[config.mk]
export PLATFORM = asap7
export DESIGN_NAME = game_phase_sequencer_flat
export DESIGN_NICKNAME = d
export VERILOG_FILES = /design/src/rtl/game_phase_sequencer_if.sv /design/src/rtl/game_phase_sequencer.sv /design/src/flat_wrapper.sv
export SDC_FILE = /design/constraint.sdc
export NUM_CORES = 1
export LEC_CHECK = 0
export ABC_AREA = 1
export BUFFER_PORTS_ARGS = -buffer_cell BUFx2_ASAP7_75t_R
export CORE_UTILIZATION = 50
export CORNER = WC
export CTS_BUF_LIST = BUFx2_ASAP7_75t_R BUFx4_ASAP7_75t_R BUFx8_ASAP7_75t_R
export DETAILED_ROUTE_END_ITERATION = 6
export GPL_ROUTABILITY_DRIVEN = 0
export PLACE_DENSITY = 0.71
export SLEW_MARGIN = 20
export SYNTH_ARGS = -nofsm -noshare
export SYNTH_HDL_FRONTEND = slang
export SYNTH_SLANG_ARGS = --single-unit
[constraint.sdc]
# times in ps, capacitances in fF
create_clock -name Clk -period 1340 [get_ports Clk]
set_input_delay 268 -clock Clk [delete_from_list [all_inputs] [get_ports Clk]]
set_output_delay 268 -clock Clk [all_outputs]
set_load 0.5 [all_outputs]
[src/rtl/game_phase_sequencer_if.sv]
// Signal bundle between the game phase sequencer and the rest of the game:
// frame/control inputs in, screen phase, lives and game-logic gating out.
interface game_phase_sequencer_if;
    logic       frame_tick;
    logic       start_btn;
    logic       mario_alive;
    logic       level_done;
    logic [3:0] phase;
    logic [2:0] lives;
    logic       game_run;
    logic       game_reset;

    modport master (
        output frame_tick,
        output start_btn,
        output mario_alive,
        output level_done,
        input  phase,
        input  lives,
        input  game_run,
        input  game_reset
    );

    modport slave (
        input  frame_tick,
        input  start_btn,
        input  mario_alive,
        input  level_done,
        output phase,
        output lives,
        output game_run,
        output game_reset
    );
endinterface

[src/rtl/game_phase_sequencer.sv]
// Top-level game flow controller: sequences start/intro/play/death/end screens,
// owns the lives counter and frame-based phase timers, and gates game logic.
module game_phase_sequencer #(
    parameter int unsigned LIVES_INIT   = 3,
    parameter int unsigned INTRO_FRAMES = 120,
    parameter int unsigned DEATH_FRAMES = 90,
    parameter int unsigned END_FRAMES   = 300
) (
    input  logic                   Clk,
    input  logic                   RESET,
    game_phase_sequencer_if.slave  bus
);

    localparam logic [2:0] LivesInit = 3'(LIVES_INIT);
    localparam logic [8:0] IntroLast = 9'(INTRO_FRAMES - 1);
    localparam logic [8:0] DeathLast = 9'(DEATH_FRAMES - 1);
    localparam logic [8:0] EndLast   = 9'(END_FRAMES - 1);

    typedef enum logic [2:0] {
        StIdle,
        StIntro,
        StPlay,
        StDying,
        StGameover,
        StWin
    } state_e;

    state_e     state_q, state_d;
    logic [2:0] lives_q, lives_d;
    logic [8:0] fcnt_q, fcnt_d;
    logic       start_prev_q;
    logic       game_reset_q, game_reset_d;

    logic       start_rise;
    logic       counting;
    logic [8:0] frame_last;
    logic       timer_done;

    // start_prev resets high so a key held through reset never starts a game.
    assign start_rise = bus.start_btn & ~start_prev_q;

    assign counting = (state_q == StIntro) || (state_q == StDying) ||
                      (state_q == StGameover) || (state_q == StWin);

    always_comb begin
        frame_last = '0;
        unique case (state_q)
            StIntro:           frame_last = IntroLast;
            StDying:           frame_last = DeathLast;
            StGameover, StWin: frame_last = EndLast;
            default:           frame_last = '0;
        endcase
    end

    assign timer_done = counting && bus.frame_tick && (fcnt_q == frame_last);

    always_comb begin
        state_d = state_q;
        lives_d = lives_q;
        unique case (state_q)
            StIdle: begin
                if (start_rise) begin
                    state_d = StIntro;
                    lives_d = LivesInit;
                end
            end
            StIntro: begin
                if (timer_done) state_d = StPlay;
            end
            StPlay: begin
                // Death takes priority over reaching the goal in the same cycle.
                if (!bus.mario_alive) begin
                    state_d = StDying;
                    lives_d = (lives_q == 3'd0) ? 3'd0 : lives_q - 3'd1;
                end else if (bus.level_done) begin
                    state_d = StWin;
                end
            end
            StDying: begin
                if (timer_done) state_d = (lives_q == 3'd0) ? StGameover : StIntro;
            end
            StGameover, StWin: begin
                if (timer_done || start_rise) state_d = StIdle;
            end
            default: state_d = StIdle;
        endcase
    end

    always_comb begin
        fcnt_d = fcnt_q;
        if (state_d != state_q) begin
            fcnt_d = '0;
        end else if (counting && bus.frame_tick) begin
            fcnt_d = fcnt_q + 9'd1;
        end
    end

    // Pulse on the first cycle of every INTRO entry (new game and respawn).
    assign game_reset_d = (state_d == StIntro) && (state_q != StIntro);

    always_ff @(posedge Clk or negedge RESET) begin
        if (!RESET) begin
            state_q      <= StIdle;
            lives_q      <= LivesInit;
            fcnt_q       <= '0;
            start_prev_q <= 1'b1;
            game_reset_q <= 1'b0;
        end else begin
            state_q      <= state_d;
            lives_q      <= lives_d;
            fcnt_q       <= fcnt_d;
            start_prev_q <= bus.start_btn;
            game_reset_q <= game_reset_d;
        end
    end

    always_comb begin
        bus.phase = 4'b1000;
        unique case (state_q)
            StIdle:                   bus.phase = 4'b1000;
            StIntro, StPlay, StDying: bus.phase = 4'b0100;
            StGameover:               bus.phase = 4'b0010;
            StWin:                    bus.phase = 4'b0001;
            default:                  bus.phase = 4'b1000;
        endcase
    end

    assign bus.lives      = lives_q;
    assign bus.game_run   = (state_q == StPlay);
    assign bus.game_reset = game_reset_q;

endmodule

[src/flat_wrapper.sv]
// flat-port wrapper written by rule: the top's interface ports become plain ports
module game_phase_sequencer_flat 
#(
    parameter int unsigned LIVES_INIT   = 3,
    parameter int unsigned INTRO_FRAMES = 120,
    parameter int unsigned DEATH_FRAMES = 90,
    parameter int unsigned END_FRAMES   = 300
)
  (Clk, RESET, bus_frame_tick, bus_start_btn, bus_mario_alive, bus_level_done, bus_phase, bus_lives, bus_game_run, bus_game_reset);
  game_phase_sequencer_if bus_i ();
  input  logic Clk;
  input  logic RESET;
  input wire logic [$bits(bus_i.frame_tick)-1:0] bus_frame_tick;
  input wire logic [$bits(bus_i.start_btn)-1:0] bus_start_btn;
  input wire logic [$bits(bus_i.mario_alive)-1:0] bus_mario_alive;
  input wire logic [$bits(bus_i.level_done)-1:0] bus_level_done;
  output wire logic [$bits(bus_i.phase)-1:0] bus_phase;
  output wire logic [$bits(bus_i.lives)-1:0] bus_lives;
  output wire logic [$bits(bus_i.game_run)-1:0] bus_game_run;
  output wire logic [$bits(bus_i.game_reset)-1:0] bus_game_reset;
  assign bus_i.frame_tick = bus_frame_tick;
  assign bus_i.start_btn = bus_start_btn;
  assign bus_i.mario_alive = bus_mario_alive;
  assign bus_i.level_done = bus_level_done;
  assign bus_phase = bus_i.phase;
  assign bus_lives = bus_i.lives;
  assign bus_game_run = bus_i.game_run;
  assign bus_game_reset = bus_i.game_reset;
  game_phase_sequencer #(.LIVES_INIT(LIVES_INIT), .INTRO_FRAMES(INTRO_FRAMES), .DEATH_FRAMES(DEATH_FRAMES), .END_FRAMES(END_FRAMES)) u_core (.Clk(Clk), .RESET(RESET), .bus(bus_i));
endmodule
==> summary.md <==
| Metric | Value |
|---|---|
| Synth area leaders | DFFASRHQNx1 (28%), NOR3x2 (11%), NOR2x1 (6.1%) |
| Pre-Repair DR Iteration Count | 4 |
| Clk network pwr share | roughly 8% |
| FF+latch area | approximately 6.4 um^2 |
| Number of H-tree levels | 1 |
| Post-synthesis instance total | approximately 160 |
| Post-CTS Hold Fix Bufs | 0 |
| Root Buffer | BUFx2 |
| Ys async rst share | 100% |
| Total core area | around 44 um^2 |
| GR Util All Layers | 5.99% |
| Leak Pwr | around 290 nW |
| Final setup fails | 0 |
| Fillers | about 240 |
| Length of routed M4 wiring | roughly 11 um |
| Die Y | roughly 9 um |
| #FFs+latches synth | 17 |
| Most common cell after layout, fill and taps aside | BUFx2 |
| Fmax | 1440 MHz |
| Max Cap Viol | 0 |
| DR vias | approximately 1300 |
| Most used cell, CP | NOR2x1 |
| Top_reg_cell synth | DFFASRHQNx1 |
| Clock buffer depth | 2 |
| ANT cells | 0 |
| Combinational fraction of design power | 70.4% |
| Switching power | just under 0.00004 W |
| Sequential share of power | a little over a fifth |
| Largest net degree at the start of global routing | 18 |
| Post-Route Skew | 5.45 ps |
| Netlist cell types | 29 |
| Clock slew at reported path FFs | around 48 ps |
| Dpl hpwl | 282 um |
| Resized Gates After CTS | 0 |
| Period utilisation layout | about 52% |
| RSZ-0062 raised after global routing | false |
| Fin Setup TNS | 0 ps |
| Clock latency at the later pin of the worst-skew pair | between 60 and 70 ps |
| Synth area leader | DFFASRHQNx1 |
| TritonCTS clock tree | built |
| Yosys warning count | 1 |
| Maximum VDD drop | 0.706 mV |
| Share of cells above drive strength 1 | a little over a third |
| Wire length per cell | 1.41 um |
| Critical path cell sequence | BUFx6f -> BUFx4f -> INVx8 -> NOR2x1 -> AO21x1 -> NOR2x1 -> BUFx2 |
| Port buffer count | 14 |
| Number of global-route vias before repair | 1352 |
| Die area | around 77 um^2 |
| Global-route wire length before repair | 593 um |
| Post-synthesis sequential area ratio | between 20% and 30% |
| CP endpoint kind | primary output |
| Pwr Density | about 2900 nW/um^2 |
| Floorplan row count | 24 |
| Routed length on M2 | approximately 130 um |
| Slew headroom | roughly two fifths |
| Slowest CP cell | DFFASRHQNx1 |
| DRC viols | 0 |
| Delay-heaviest family, CP | flip-flops |
| Final ANT Viol Nets | 0 |
| Most frequent cells in the layout | BUFx2 (20), INVx1 (18), DFFASRHQNx1 (17), TIEHIx1 (17), NOR2x1 (16) |
| Die W | a little under 9 um |
| Crit-path max cell delay | approximately 130 ps |
| Layout area overhead | 12.8% |
| Internal power | 0.0000359 W |
| Final worst slack | about 650 ps |
| # nets final | 197 |
| Final Hold Vio Count | 0 |
| Share of the synthesized area in the top cell type | between 20% and 30% |
| Mapped Area | roughly 23 um^2 |
| Final min period | 692 ps |
| Required time of the critical path | 1072 ps |
| CP Launch Type | flip-flop |
| Routed wl M3 | approximately 180 um |
| Final Max Tran Viols | 0 |
| Total Power | 0.0000749 W |
| Overflow after GRT | 0 |
| Final wirelength | about 340 um |
| 1st-iter DRT viols | 16 |
| Pre-CTS setup slack | between 600 and 700 ps |
| Outcome | complete, no violations |
| Worst-margin pin slew | around 190 ps |
| Vias/cell | 5.60 |
| Top Ports | 15 |
| CP max FO | 4 |
| Post-CTS Setup Bufs | 0 |
| Initial Utilization | between 50% and 60% |
| Area of the multi-input gates | ~14 um^2 |
| Hold crit path type | flip-flop to flip-flop |
| CTS buffer count | 3 |
| Sw Share | 51.7% |
| Num Clock Sinks | 17 |
| Avg Inst Size Synth | 0.148 um^2 |
| WP data arrival | roughly 420 ps |
| CP Class | flip-flop to primary output |
| Buffers & Inverters on Critical Path | 4 |
==> worst register-to-register path: stages (launching register included) <==
cell         delay, ps
DFFASRHQNx1        130
BUFx4f              55
BUFx4f              39
INVx8               15
NOR2x2              24
NAND2x1             21
NAND3x1             40
NOR2x2              32
NAND3x2             43
INVx2               21
OAI21x1             32
OAI21x1             20
BUFx2               88
NOR3x2              31
==> flip-flops by register name, indices dropped and copies added (netlist names) <==
name	count
u_core.fcnt_q	9
u_core.bus.lives	3
u_core.state_q	3
u_core.bus.game_reset	1
u_core.start_prev_q	1
==> worst paths after layout <==
check	from	to	slack [ps]	cells past startpoint
max	u_core.state_q[2]	bus_phase[3]	648	7
min	u_core.bus.lives[1]	u_core.bus.lives[1]	97	1
max reg2reg	u_core.state_q[1]	u_core.fcnt_q[7]	718	13
min reg2reg	u_core.bus.lives[1]	u_core.bus.lives[1]	97	1
max in group asynchronous	RESET	u_core.start_prev_q	1064	1
min in group asynchronous	RESET	u_core.bus.game_reset	207	1
==> metrics by stage <==
stage / util, % / cell area [um^2] / hold slack (ps) / instances
finish: 59.2 / 25.9 / 97.0 / 238
global route: 59.2 / 25.9 / 102 / 238
CTS: 58.1 / 25.4 / 97.7 / 234
detailed placement: 57.4 / 25.1 / 98.2 / 230
global placement: 57.4 / 25.1 / 95.0 / 230
floorplan: - / 23.7 / 92.0 / 171
==> Yosys cell counts (all sizes together), types with 2 or more instances <==
cell / number
NOR3: 13
XOR2: 5
AO21: 11
AOI21: 6
OAI21: 7
DFFASRHQN: 17
AND2: 6
NAND2: 20
BUF: 5
AND3: 3
NAND3: 8
INV: 25
XNOR2: 2
OA21: 3
NOR2: 19
==> logic make-up (layout without fill, tap and decap cells) <==
| kind of cell | Yosys count | count (layout) | share of synthesized area [%] |
|---|---|---|---|
| xor+xnor | 7 | 7 | 4.89 |
| compound gates | 28 | 28 | 12.8 |
| buf+inv | 30 | 49 | 11.1 |
| simple gates | 72 | 72 | 43.0 |
| other cells | 1 | 17 | 0.190 |
| flops | 17 | 17 | 28.1 |
==> layout make-up <==
type,instances,share of cell area [%]
well taps,48,5.41
inverters,25,5.52
clock buffers,4,1.13
multi-input cells,107,53.8
flip-flops and latches,17,24.9
repair buffers,20,6.42
tie cells,17,2.87
==> per-layer routing <==
metal | GRT usage (%) | share of wire, %
M7 | 0 | 0
M6 | 0 | 0
M5 | 2.58 | 4.2
M4 | 1.23 | 3.3
M3 | 13.1 | 55
M2 | 12.0 | 38
==> power by group through the flow <==
stage / Combinational, W / Clock (W) / Sequential, W
global placement: 0.0000497 / 0 / 0.0000182
CTS: 0.0000502 / 0.00000628 / 0.0000180
finish: 0.0000527 / 0.00000610 / 0.0000161
detailed placement: 0.0000501 / 0 / 0.0000183
floorplan: 0.0000510 / 0 / 0.0000156
global route: 0.0000554 / 0.00000660 / 0.0000163
Note: power is estimated with default switching activity, not from simulation.
